$ cat src/rtl/fsm_codec_pkg.sv
// Shared trellis definition for the rate-1/2, 4-state Mealy bit encoder and its decoder.
// Both sides call enc_out/enc_next so the trellis is defined only once.
package fsm_codec_pkg;

    typedef enum logic {
        RUN = 1'b0,
        ERR = 1'b1
    } ctrl_state_t;

    typedef logic [1:0] enc_state_t;

    localparam enc_state_t ENC_RESET = 2'b00;

    // Code symbol {y1,y0} emitted for input bit x from encoder state s = {b1,b0}
    function automatic logic [1:0] enc_out(input enc_state_t s, input logic x);
        return {x ^ s[1] ^ s[0], x ^ s[0]};
    endfunction

    function automatic enc_state_t enc_next(input enc_state_t s, input logic x);
        return {x, s[1]};
    endfunction

endpackage

$ cat src/rtl/fsm_trellis_step.sv
// One inverse-trellis step: recover the input bit from a symbol and check it
// against the encoder state being tracked.
module fsm_trellis_step
    import fsm_codec_pkg::*;
(
    input  enc_state_t  s,
    input  logic [1:0]  sym,
    output logic        x,
    output logic        legal,
    output enc_state_t  s_next
);

    // y0 alone determines x; y1 is then redundant and serves as the check bit
    always_comb begin
        x      = sym[0] ^ s[0];
        legal  = (sym == enc_out(s, x));
        s_next = enc_next(s, x);
    end

endmodule

$ cat src/rtl/fsm_decoder.sv
// Symbol-channel decoder: inverts the encoder trellis, assembles recovered bits
// MSB-first into words, and parks in ERR on an illegal symbol until resync.
module fsm_decoder
    import fsm_codec_pkg::*;
#(
    parameter int unsigned DATA_W = 8,
    parameter int unsigned ERR_W  = 8
) (
    input  logic              clk,
    input  logic              rst,
    input  logic              sym_valid,
    input  logic [1:0]        sym,
    input  logic              resync,
    output logic [DATA_W-1:0] data,
    output logic              data_valid,
    output logic              err,
    output logic [ERR_W-1:0]  err_count,
    output logic              busy
);

    localparam int unsigned CNT_W = $clog2(DATA_W);

    ctrl_state_t         state, state_d;
    enc_state_t          s, s_d, s_next;
    logic [CNT_W-1:0]    cnt, cnt_d;
    logic [DATA_W-2:0]   shreg, shreg_d;
    logic [DATA_W-1:0]   data_d;
    logic                dv_d;
    logic [ERR_W-1:0]    errc_d;
    logic                x, legal;

    fsm_trellis_step u_step (
        .s      (s),
        .sym    (sym),
        .x      (x),
        .legal  (legal),
        .s_next (s_next)
    );

    // Register stage: control state, tracked encoder state, word assembly, outputs
    always_ff @(posedge clk or negedge rst) begin
        if (!rst) begin
            state      <= RUN;
            s          <= ENC_RESET;
            cnt        <= '0;
            shreg      <= '0;
            data       <= '0;
            data_valid <= 1'b0;
            err        <= 1'b0;
            err_count  <= '0;
            busy       <= 1'b0;
        end else begin
            state      <= state_d;
            s          <= s_d;
            cnt        <= cnt_d;
            shreg      <= shreg_d;
            data       <= data_d;
            data_valid <= dv_d;
            err        <= (state_d == ERR);
            err_count  <= errc_d;
            busy       <= (cnt_d != '0);
        end
    end

    // Next-state: resync dominates any symbol arriving in the same cycle
    always_comb begin
        state_d = state;
        s_d     = s;
        cnt_d   = cnt;
        shreg_d = shreg;
        data_d  = data;
        dv_d    = 1'b0;
        errc_d  = err_count;

        if (resync) begin
            state_d = RUN;
            s_d     = ENC_RESET;
            cnt_d   = '0;
            shreg_d = '0;
        end else if (sym_valid && (state == RUN)) begin
            if (legal) begin
                s_d = s_next;
                if (cnt == CNT_W'(DATA_W - 1)) begin
                    data_d  = {shreg, x};
                    dv_d    = 1'b1;
                    cnt_d   = '0;
                    shreg_d = '0;
                end else begin
                    shreg_d = {shreg[DATA_W-3:0], x};
                    cnt_d   = cnt + CNT_W'(1);
                end
            end else begin
                state_d = ERR;
                cnt_d   = '0;
                shreg_d = '0;
                if (err_count != '1) begin
                    errc_d = err_count + ERR_W'(1);
                end
            end
        end
    end

endmodule

$ cat config.mk
export PLATFORM = ihp-sg13g2
export DESIGN_NAME = fsm_decoder
export DESIGN_NICKNAME = d
export VERILOG_FILES = /design/src/rtl/fsm_codec_pkg.sv /design/src/rtl/fsm_trellis_step.sv /design/src/rtl/fsm_decoder.sv
export SDC_FILE = /design/constraint.sdc
export NUM_CORES = 1
export LEC_CHECK = 0
export ABC_AREA = 0
export BUFFER_PORTS_ARGS = -buffer_cell sg13g2_buf_2
export CAP_MARGIN = 20
export CORE_MARGIN = 22
export CORE_UTILIZATION = 52
export DETAILED_ROUTE_END_ITERATION = 16
export PLACE_DENSITY = 0.87
export SLEW_MARGIN = 10
export SYNTH_ARGS = -nofsm -noshare
export SYNTH_HDL_FRONTEND = slang
export SYNTH_SLANG_ARGS = --single-unit
$ cat constraint.sdc
create_clock -name clk -period 1.3 [get_ports clk]
set_clock_uncertainty 0.1 [all_clocks]
set_input_delay 0.195 -clock clk [delete_from_list [all_inputs] [get_ports clk]]
set_output_delay 0.195 -clock clk [all_outputs]
set_load 0.03 [all_outputs]
# After elaboration in Yosys (flattened, before gate mapping)
# Cells that the tools add are included.
# op_classes
addsub	2
n_eq_ne	4
mux	18
bitwise	7
n_reduce_logical	8
# op_table
cell	count
$mux 7	4
$mux 3	4
$add 8x1->8 const B	1
$ne 8x8->1 const B	1
$reduce_and 4->1	2
$mux 1	7
$mux 2	3
$reduce_and 2->1	2
$reduce_bool 2->1	2
$xor 1x1->1	4
$add 3x1->3 const B	1
$eq 3x3->1 const B	1
$not 1->1	3
$reduce_bool 3->1	1
$eq 2x2->1	1
$ne 2x2->1 const B	1
$logic_and 1x1->1	1
# word_totals
regBits	31
inputBits	6
output_inout_bits	19
wordCells	47

# Depth between registers and ports, before layout
# Gate-level depths: netlist of the first run.
# logic_depth
ltp_word	8
depth_mapped	6
depth_no_buf	4

# Cells and area by module
# Synthesis of the first run repeated with hierarchy kept, for this count alone.
# unflattened
cells_unflattened	133
area_unflattened_um2	2607.3
# modules_own_cells
mod	instances	cells_each	area_per_inst_um2	seq_area_each_um2
fsm_decoder	1	128	2549.2	1518.7
fsm_trellis_step	1	5	58.1	0.0

# Least setup slack after synthesis of the first run
# OpenSTA, ideal clock, no wires.
# synth_path
path_kind	register to register
startpoint	reg state
endpoint	reg data[0]
setup_time_ns	0.119
t_arrival_ns	0.988
t_required_ns	1.081
setup_slack_ns	0.093
stages_incl_launch_ff	7
path_buffers	2
period_less_slack_ns	1.207
cell_sequence	dfrbpq_1 > nand2b_1 > buf_2 > nor2_1 > nand3b_1 > buf_4 > mux2_1
# synth_via
elab_chain_len	3
# synth_rtl
element	line	source
start, declared	fsm_decoder.sv:23	ctrl_state_t state, state_d;
start signal, assigned	fsm_decoder.sv:53	state <= state_d;
$not 1->1	fsm_decoder.sv:80	end else if (sym_valid && (state == RUN)) begin
$logic_and 1x1->1	fsm_decoder.sv:80	
$reduce_and 4->1 (no line)	-	
end signal, assigned	fsm_decoder.sv:57	data <= data_d;
end, declared	fsm_decoder.sv:14	output logic [DATA_W-1:0] data,
# Every way passes these cells.
# A chain may end at the register's enable or synchronous reset.

# Final worst setup path of the first run
# layout_path
startpoint	reg s[1]
endpoint	reg shreg[4]
# layout_via
elab_chain_len	6
# layout_rtl
element	line	source
start, declared	fsm_decoder.sv:24	enc_state_t s, s_d, s_next;
start signal, assigned	fsm_decoder.sv:44	s <= ENC_RESET;
start signal, assigned	fsm_decoder.sv:54	s <= s_d;
$xor 1x1->1 (2 in series)	fsm_codec_pkg.sv:16	return {x ^ s[1] ^ s[0], x ^ s[0]};
$eq 2x2->1	fsm_trellis_step.sv:16	legal = (sym == enc_out(s, x));
$mux 7	fsm_decoder.sv:81	if (legal) begin
$mux 7	fsm_decoder.sv:80	
$mux 7	fsm_decoder.sv:75	if (resync) begin
end signal, assigned	fsm_decoder.sv:56	shreg <= shreg_d;
end, declared	fsm_decoder.sv:26	logic [DATA_W-2:0] shreg, shreg_d;
# Every way passes these cells. The select of a mux whose other input is x is not followed.

==> results of run 1 <==
==> worst max-delay path, stage by stage (launching register included) <==
cell	delay, ns
dfrbpq_1	0.24
xor2_1	0.23
buf_2	0.17
buf_8	0.09
nand4_1	0.13
a21oi_1	0.10
==> power by group through the flow <==
stage	combinational, W	sequential (W)	clock, W
final	0.000314	0.00146	0.000466
after global routing	0.000340	0.00147	0.000514
after CTS	0.000317	0.00146	0.000478
after global placement	0.000302	0.00147	0
after floorplan	0.000119	0.00153	0
after detailed placement	0.000316	0.00148	0
==> cells by family after synthesis <==
group,synth area share (%)
compound gates,8.15
xor+xnor,3.84
simple gates,19.2
mux,8.23
flops,57.4
buf+inv,3.22
==> how the worst max path moves through the flow <==
stage	endpoint	depth (start not counted)
2_1_floorplan	data[0]$_DFFE_PN0P_	6
3_3_place_gp	shreg[3]$_DFFE_PN0P_	7
3_5_place_dp	shreg[4]$_DFFE_PN0P_	7
4_1_cts	shreg[4]$_DFFE_PN0P_	6
5_1_grt	shreg[3]$_DFFE_PN0P_	6
6_report	shreg[4]$_DFFE_PN0P_	5
==> cell usage after synthesis <==
master,n
dfrbpq_1,31
nand2_1,15
a21oi_1,14
mux2_1,12
nand4_1,10
nand3_1,6
buf_1,5
nor2_1,5
o21ai_1,5
xnor2_1,5
a22oi_1,4
nand2b_1,4
and2_1,3
inv_1,3
nor2b_1,3
nor4_1,3
buf_2,2
nand3b_1,2
xor2_1,2
and3_1,1
and4_1,1
buf_4,1
nor3_1,1
or4_1,1
==> routing by layer <==
metal | routed length [um] | vias up | GRT usage [%] | share of wire [%]
Metal5 | 0 | - | 0 | 0
Metal4 | 156 | 0 | 0 | 3.2
Metal3 | 1750 | 39 | 6.40 | 36
Metal2 | 2990 | 549 | 16.0 | 61
Metal1 | - | 620 | - | -
==> state kept, by name (all words and copies together), names as in the netlist <==
name	count
data	8
cnt	3
busy	1
err_count	8
shreg	7
s	2
data_valid	1
state	1
==> stage by stage <==
stage | TNS (ns) | total power [W]
5_1_grt | 0 | 0.00232
4_1_cts | 0 | 0.00226
2_1_floorplan | 0 | 0.00165
3_5_place_dp | -0.271 | 0.00179
6_report | 0 | 0.00224
3_3_place_gp | 0 | 0.00177
==> repair_timing <==
action,CTS,global route
setup buffers,0,0
endpoints found under the setup margin,0,2
hold buffers,0,0
resized for setup,0,1
==> final cells by class <==
class	count	area share, %
timing repair buffer	46	13.0
clock buffer	9	4.19
clock inverter	1	0.175
multi-input combinational	97	33.4
inverter	3	0.524
sequential	31	48.7
==> results_dict.tcl, run 1 <==
set metrics [dict create \
    syn_area_mm2 0.00265 \
    worstHoldStart "sym_valid" \
    clk_pin_slew_ns 0.04 \
    r2r_slack_ns 0.11 \
    synth_nets 145 \
    place_ws_ns -0.0582 \
    antenna_cells 0 \
    die_h_um 115 \
    globalRouteOverflowTotal 0 \
    clkPwrFrac_pct 20.8 \
    portBuffers 24 \
    critPathMaxFanout 7 \
    ys_types 24 \
    crit_required_ns 1.28 \
    worst_pin_slew_ns 0.239 \
    vias_per_cell 6.46 \
    grt_pass1_wl_um 7780 \
    r2r_start "s[1]$_DFFE_PN0P_" \
    dp.cells 177 \
    switching_power_w 0.000470 \
    seqPwrFrac_pct 65.2 \
    ios 25 \
    drv_slew 0 \
    rows 18 \
    setup_viol_count_final 0 \
    start_util_pct 54.8 \
    rsz0062_at_grt "false" \
    internal_power_w 0.00177 \
    grt_max_degree 9 \
    cp-end-kind "flip-flop" \
    drive_above_1_share_pct 19.8 \
    final_util_pct 64.5 \
    yosys-top-cells-area "dfrbpq_1 (57%), mux2_1 (8.2%), a21oi_1 (4.8%)" \
    drv_fanout 0 \
    routedWlPerCell_um 26.2 \
    synth-seq-area-share_pct 57.4 \
    coreArea_mm2 0.00483 \
    stdcell_count 187 \
    worstSetupStartpointType "flip-flop" \
    timing.fmax_mhz 837 \
    yosysTopAreaCell "dfrbpq_1" \
    fin_hold_ws_ns 0.0854 \
    p_comb_share_pct 14.0 \
    min_path_cells 3 \
    min_path_type "in2reg" \
    tapcell.inserted 0 \
    cts_sinks 31 \
    worst_r2r_path_depth 5 \
    drc 0 \
    worstPathArrival_ns 1.18 \
    drt_wl_total_um 4900 \
    fillCellCount 228 \
    rr_endpoint "shreg[4]$_DFFE_PN0P_" \
    antenna_found_initial 0 \
    tritoncts "done" \
    mostFrequentLayoutCell "dfrbpq_1" \
    leakage_nw 127 \
    crit_type "reg2reg" \
    layout_common_cells "dfrbpq_1 (31), buf_2 (26), buf_1 (18)" \
    postPlaceCellArea_mm2 0.00298 \
    syn-instance-count 139 \
    clockRootBuffer "buf_4" \
    setup_ws_ns 0.105 \
    syn_to_final_growth_pct 17.8 \
    fin_crit_ns 1.19 \
    hpwl_um 3870 \
    clock_path_buffers 2 \
    multi_input_area_mm2 0.00104 \
    vdd_ir_drop_max_uv 8280 \
    power_density_mw_per_mm2 719 \
    dieWidth_um 115 \
    period_share_pct 91.9 \
    drtIter0Drc 120 \
    grt_use_total_pct 5.27 \
    cp-startpoint "s[1]$_DFFE_PN0P_" \
    fin_nets 194 \
    regArea_mm2 0.00152 \
    dieArea_mm2 0.0133 \
    final_cell_area_mm2 0.00312 \
    cap_viol_max_count 0 \
    synth_top_area_share_pct 57.4 \
    grt_pass1_vias 1167 \
    numCtsBuffers 9 \
    timing.final.hold_violations 0 \
    ys_seq_elements 31 \
    avgSynthCellArea_um2 19.0 \
    outcome "finished, final reports clean" \
    switching_share_pct 21.0 \
    gp_congestion 0.493 \
    htree_num_levels 3 \
    drtAntennaViolNets 0 \
    drt_first_pass_iters 4 \
    clock_latency_ns 0.21 \
    vias 1208 \
    yosysWarningCount 1 \
    slew_headroom_pct 90.5 \
    whs_endpoint "state$_DFFE_PN0P_" \
]
Note: power is estimated with default switching activity, not from simulation.
==> inputs of run 2 (changes only) <==
RECOVER_POWER = 50   (was unset)
SYNTH_HIERARCHICAL = 1   (was unset)
==> results_dict.tcl, run 2 <==
set metrics [dict create \
    portBuffers 24 \
    syn-instance-count 133 \
    synth_most_common_cell "dfrbpq_1" \
    synthFlopType "dfrbpq_1" \
    timing.final.hold_violations 0 \
    syn_to_final_growth_pct 17.5 \
    min_path_type "in2reg" \
    setup_ws_ns 0.0243 \
    postPlaceCellArea_mm2 0.00289 \
    drt_first_pass_iters 4 \
    numCtsBuffers 9 \
    rsz0062_at_grt "true" \
    cap_viol_max_count 0 \
    vias_per_cell 6.26 \
    cts_sinks 31 \
    worstPathArrival_ns 1.27 \
    die_h_um 115 \
    routedWlPerCell_um 24.7 \
    fin_crit_ns 1.28 \
    p_comb_share_pct 14.5 \
    worst_pin_slew_ns 0.297 \
    critPathMaxFanout 4 \
    synth_nets 139 \
    top_layer "Metal4" \
    start_util_pct 54.3 \
    drtAntennaViolNets 0 \
    gp_congestion 0.476 \
    clkPwrFrac_pct 20.6 \
    antenna_found_initial 0 \
    switching_share_pct 20.9 \
    holdBufCountCts 0 \
    globalRouteOverflowTotal 0 \
    grt_use_total_pct 5.11 \
    tritoncts "done" \
    yosysTopAreaCell "dfrbpq_1" \
    hpwl_um 3410 \
    drv_slew 0 \
    dieWidth_um 115 \
    crit_type "reg2reg" \
    fillCellCount 234 \
    synth-seq-area-share_pct 58.2 \
    wl_metal3_um 1850 \
    yosysWarningCount 4 \
    crit_required_ns 1.30 \
    place_ws_ns -0.0569 \
    internal_power_w 0.00179 \
    clock_path_buffers 2 \
    vias 1127 \
    r2r_slack_ns 0.02 \
    yosys-top-cells-area "dfrbpq_1 (58%), mux2_1 (9.7%), nand4_1 (5.0%)" \
    grt_pass1_wl_um 7110 \
    syn_area_mm2 0.00261 \
    slew_headroom_pct 88.1 \
    wl_metal2_um 2500 \
    regArea_mm2 0.00152 \
    coreArea_mm2 0.00480 \
    reg.largest.list "data (8), err_count (8), shreg (7)" \
    leakage_nw 126 \
    final_cell_area_mm2 0.00306 \
    clock_latency_ns 0.21 \
    seqPwrFrac_pct 64.9 \
    final_util_pct 63.8 \
    drc 0 \
    htree_num_levels 3 \
    dieArea_mm2 0.0132 \
    drt_wl_total_um 4440 \
    period_share_pct 98.1 \
    ys_seq_elements 31 \
    setup_viol_count_final 0 \
    drive_above_1_share_pct 18.9 \
    tapcell.inserted 0 \
    drtIter0Drc 120 \
    avgSynthCellArea_um2 19.6 \
    clockRootBuffer "buf_4" \
    synth_top_area_share_pct 58.2 \
    fin_hold_ws_ns 0.142 \
    timing.fmax_mhz 784 \
    drv_fanout 0 \
    power_density_mw_per_mm2 737 \
    vdd_ir_drop_max_uv 9480 \
    clk_pin_slew_ns 0.04 \
    wl_metal4_um 95 \
    layout_common_cells "dfrbpq_1 (30), buf_1 (28), buf_2 (17)" \
    multi_input_area_um2 989 \
    worstSetupStartpointType "flip-flop" \
    ys_types 27 \
    antenna_cells 0 \
    cp-end-kind "flip-flop" \
    ios 25 \
    rows 18 \
    fin_nets 187 \
    netlist_top_cells_count "dfrbpq_1 (31), nand2_1 (16), a21oi_1 (14), mux2_1 (14), nand4_1 (12)" \
    grt_pass1_vias 1129 \
    switching_power_w 0.000472 \
    mostFrequentLayoutCell "dfrbpq_1" \
    grt_max_degree 9 \
    outcome "finished, final reports clean" \
]
-- run 2: power groups by stage --
| stage | combinational (W) | clock (W) | sequential (W) |
|---|---|---|---|
| after floorplan | 0.000139 | 0 | 0.00153 |
| after global placement | 0.000307 | 0 | 0.00147 |
| after detailed placement | 0.000317 | 0 | 0.00148 |
| after CTS | 0.000319 | 0.000482 | 0.00147 |
| after global routing | 0.000357 | 0.000520 | 0.00147 |
| final | 0.000327 | 0.000466 | 0.00147 |
-- run 2: layer usage --
layer,track usage (%),up-vias
Metal5,0,-
Metal4,0,0
Metal3,7.44,26
Metal2,13.9,511
Metal1,-,590
-- run 2: area by class of cell --
cell class,count,share of cell area [%]
flip-flops and latches,31,49.6
clock buffers,9,4.27
multi-input cells,88,32.3
clock inverters,1,0.178
inverters,4,0.711
repair buffers,47,12.9
-- run 2: timing repair --
item	in CTS	in global routing
setup buffers	0	2
resized for setup	1	7
pin swaps	0	4
endpoints found under the setup margin	7	20
-- run 2: cell families (layout without fill, tap and decap cells) --
kind of cell,after synthesis,in the layout,share of synthesized area [%]
buf+inv,14,61,4.66
simple gates,50,50,18.0
mux,14,14,9.74
compound gates,21,21,7.65
flops,31,31,58.2
xor+xnor,3,3,1.67
-- run 2: per-stage QoR --
step	total power (W)	cells	setup TNS (ns)
floorplan	0.00167	133	0
global placement	0.00178	168	-0.391
detailed placement	0.00180	168	-0.442
CTS	0.00227	178	0
global route	0.00235	180	-0.0648
finish	0.00226	180	0
-- run 2: critical path, cell delays in order (launching register included) --
cell and delay, ns:
dfrbpq_2 0.19, xor2_1 0.11, xnor2_1 0.13, buf_2 0.11, or2_1 0.16, nor4_2 0.17
mux2_1 0.20
-- run 2: final timing paths --
path	from	end	depth (start not counted)
max in group asynchronous	rst	shreg[3]$_DFFE_PN0P_	2
min reg2reg	shreg[6]$_DFFE_PN0P_	shreg[6]$_DFFE_PN0P_	2
max reg2reg	s[1]$_DFFE_PN0P_	err_count[6]$_DFFE_PN0P_	6
min	resync	state$_DFFE_PN0P_	3
min in group asynchronous	rst	err_count[7]$_DFFE_PN0P_	1
max	s[1]$_DFFE_PN0P_	err_count[6]$_DFFE_PN0P_	6
==> inputs of run 3 (changes only) <==
GPL_ROUTABILITY_DRIVEN = 0   (was unset)
PLACE_DENSITY = 0.81   (was 0.87)
clock period = 1.55 ns   (was 1.3 ns; I/O delays follow)
==> results_dict.tcl, run 3 (same netlist as run 2, synthesis figures left out) <==
set metrics [dict create \
    setup_ws_ns 0.138 \
    whs_endpoint "shreg[0]$_DFFE_PN0P_" \
    slew_headroom_pct 86.4 \
    outcome "finished, final reports clean" \
    holdBufCountCts 0 \
    drv_fanout 0 \
    cp-end-kind "flip-flop" \
    setup_viol_count_final 0 \
    grt_pass1_vias 1147 \
    drtAntennaViolNets 0 \
    hpwl_um 3360 \
    die_h_um 115 \
    worst_pin_slew_ns 0.341 \
    tritoncts "done" \
    drtIter0Drc 108 \
    rows 18 \
    clock_latency_ns 0.22 \
    layout_common_cells "dfrbpq_1 (31), buf_1 (24), nand2_1 (16)" \
    place_ws_ns 0.0735 \
    globalRouteOverflowTotal 0 \
    rr_endpoint "data[2]$_DFFE_PN0P_" \
    worstPathArrival_ns 1.41 \
    r2r_slack_ns 0.14 \
    leakage_nw 128 \
    vias_per_cell 6.28 \
    grt-busiest-layer "Metal2" \
    use_metal2_pct 14.0 \
    grt_util_metal3_pct 7.24 \
    mostFrequentLayoutCell "dfrbpq_1" \
    worstHoldStart "resync" \
    clockRootBuffer "buf_4" \
    fin_nets 179 \
    portBuffers 24 \
    fin_crit_ns 1.41 \
    period_share_pct 91.1 \
    drt_wl_total_um 4330 \
    reg.largest.list "data (8), err_count (8), shreg (7)" \
    min_path_type "in2reg" \
    crit_type "reg2reg" \
    grt_use_metal4_pct 0.265 \
    grt_max_degree 9 \
    worst_r2r_path_depth 6 \
    fillCellCount 256 \
    htree_num_levels 3 \
    numCtsBuffers 9 \
    antenna_cells 0 \
    p_total_w 0.00188 \
    ios 25 \
    timing.fmax_mhz 708 \
    setup_tns_ns 0 \
    cap_viol_max_count 0 \
    drt_first_pass_iters 4 \
    dieWidth_um 115 \
    antenna_found_initial 0 \
    worstSetupStartpointType "flip-flop" \
    cts_sinks 31 \
    min_path_cells 2 \
    clock_path_buffers 2 \
    grt_pass1_wl_um 7100 \
    routedWlPerCell_um 25.2 \
    start_util_pct 54.3 \
    drv_slew 0 \
    drive_above_1_share_pct 15.1 \
    drc 0 \
    clk_pin_slew_ns 0.04 \
    dieArea_mm2 0.0132 \
    rsz0062_at_grt "false" \
    critPathMaxFanout 8 \
    timing.final.hold_violations 0 \
    grt_use_total_pct 5.14 \
    syn_to_final_growth_pct 13.5 \
    vias 1080 \
    r2r_start "s[1]$_DFFE_PN0P_" \
    crit_required_ns 1.55 \
    coreArea_mm2 0.00480 \
    power_density_mw_per_mm2 634 \
    tapcell.inserted 0 \
    vdd_ir_drop_max_uv 2230 \
]
run 3: where the power goes:
part | switching [W] | internal [W]
sequential | 0.0000513 | 0.00118
combinational | 0.000161 | 0.0000950
clock | 0.000179 | 0.000214
total | 0.000391 | 0.00149
run 3: critical path, cell delays in order, from the launching register on:
cell	delay (ns)
dfrbpq_1	0.21
xor2_1	0.12
xnor2_1	0.16
nand3b_1	0.17
nor3_1	0.19
buf_4	0.18
mux2_1	0.16
run 3: cell type report:
type                            instances  area (um2)  share of cell area, %
Inverter                                4        21.8                  0.736
Clock inverter                          1        5.44                  0.184
Multi-Input combinational cell         88         967                   32.7
Sequential cell                        31        1520                   51.3
Timing Repair Buffer                   39         316                   10.7
Clock buffer                            9         131                   4.41
run 3: how the worst max path moves through the flow:
stage                startpoint                   to  depth (start not counted)
2_1_floorplan            sym[1]  data[0]$_DFFE_PN0P_                          7
3_3_place_gp             sym[1]  data[2]$_DFFE_PN0P_                          7
3_5_place_dp             sym[1]  data[6]$_DFFE_PN0P_                          7
4_1_cts        s[1]$_DFFE_PN0P_  data[2]$_DFFE_PN0P_                          6
5_1_grt        s[1]$_DFFE_PN0P_  data[3]$_DFFE_PN0P_                          6
6_report       s[1]$_DFFE_PN0P_  data[2]$_DFFE_PN0P_                          6
run 3: metal layers:
metal	wire length [um]	share of wire (%)	vias to the layer above
Metal3	1790	41	19
Metal5	0	0	-
Metal4	115	2.7	0
Metal1	-	-	574
Metal2	2430	56	487
run 3: timing repair:
item	4_1_cts	5_1_grt
setup buffers	0	0
resized for setup	0	1
setup endpoints to repair	0	3
run 3: per-stage QoR:
stage / instance area [um2] / hold WS (ns) / cells / util [%]
finish: 2960 / 0.0742 / 172 / 61.6
global route: 2960 / 0.0625 / 172 / 61.6
CTS: 2970 / 0.0639 / 172 / 61.9
detailed placement: 2840 / 0.202 / 162 / 59.1
global placement: 2840 / 0.189 / 162 / 59.1
floorplan: 2610 / 0.173 / 133 / -
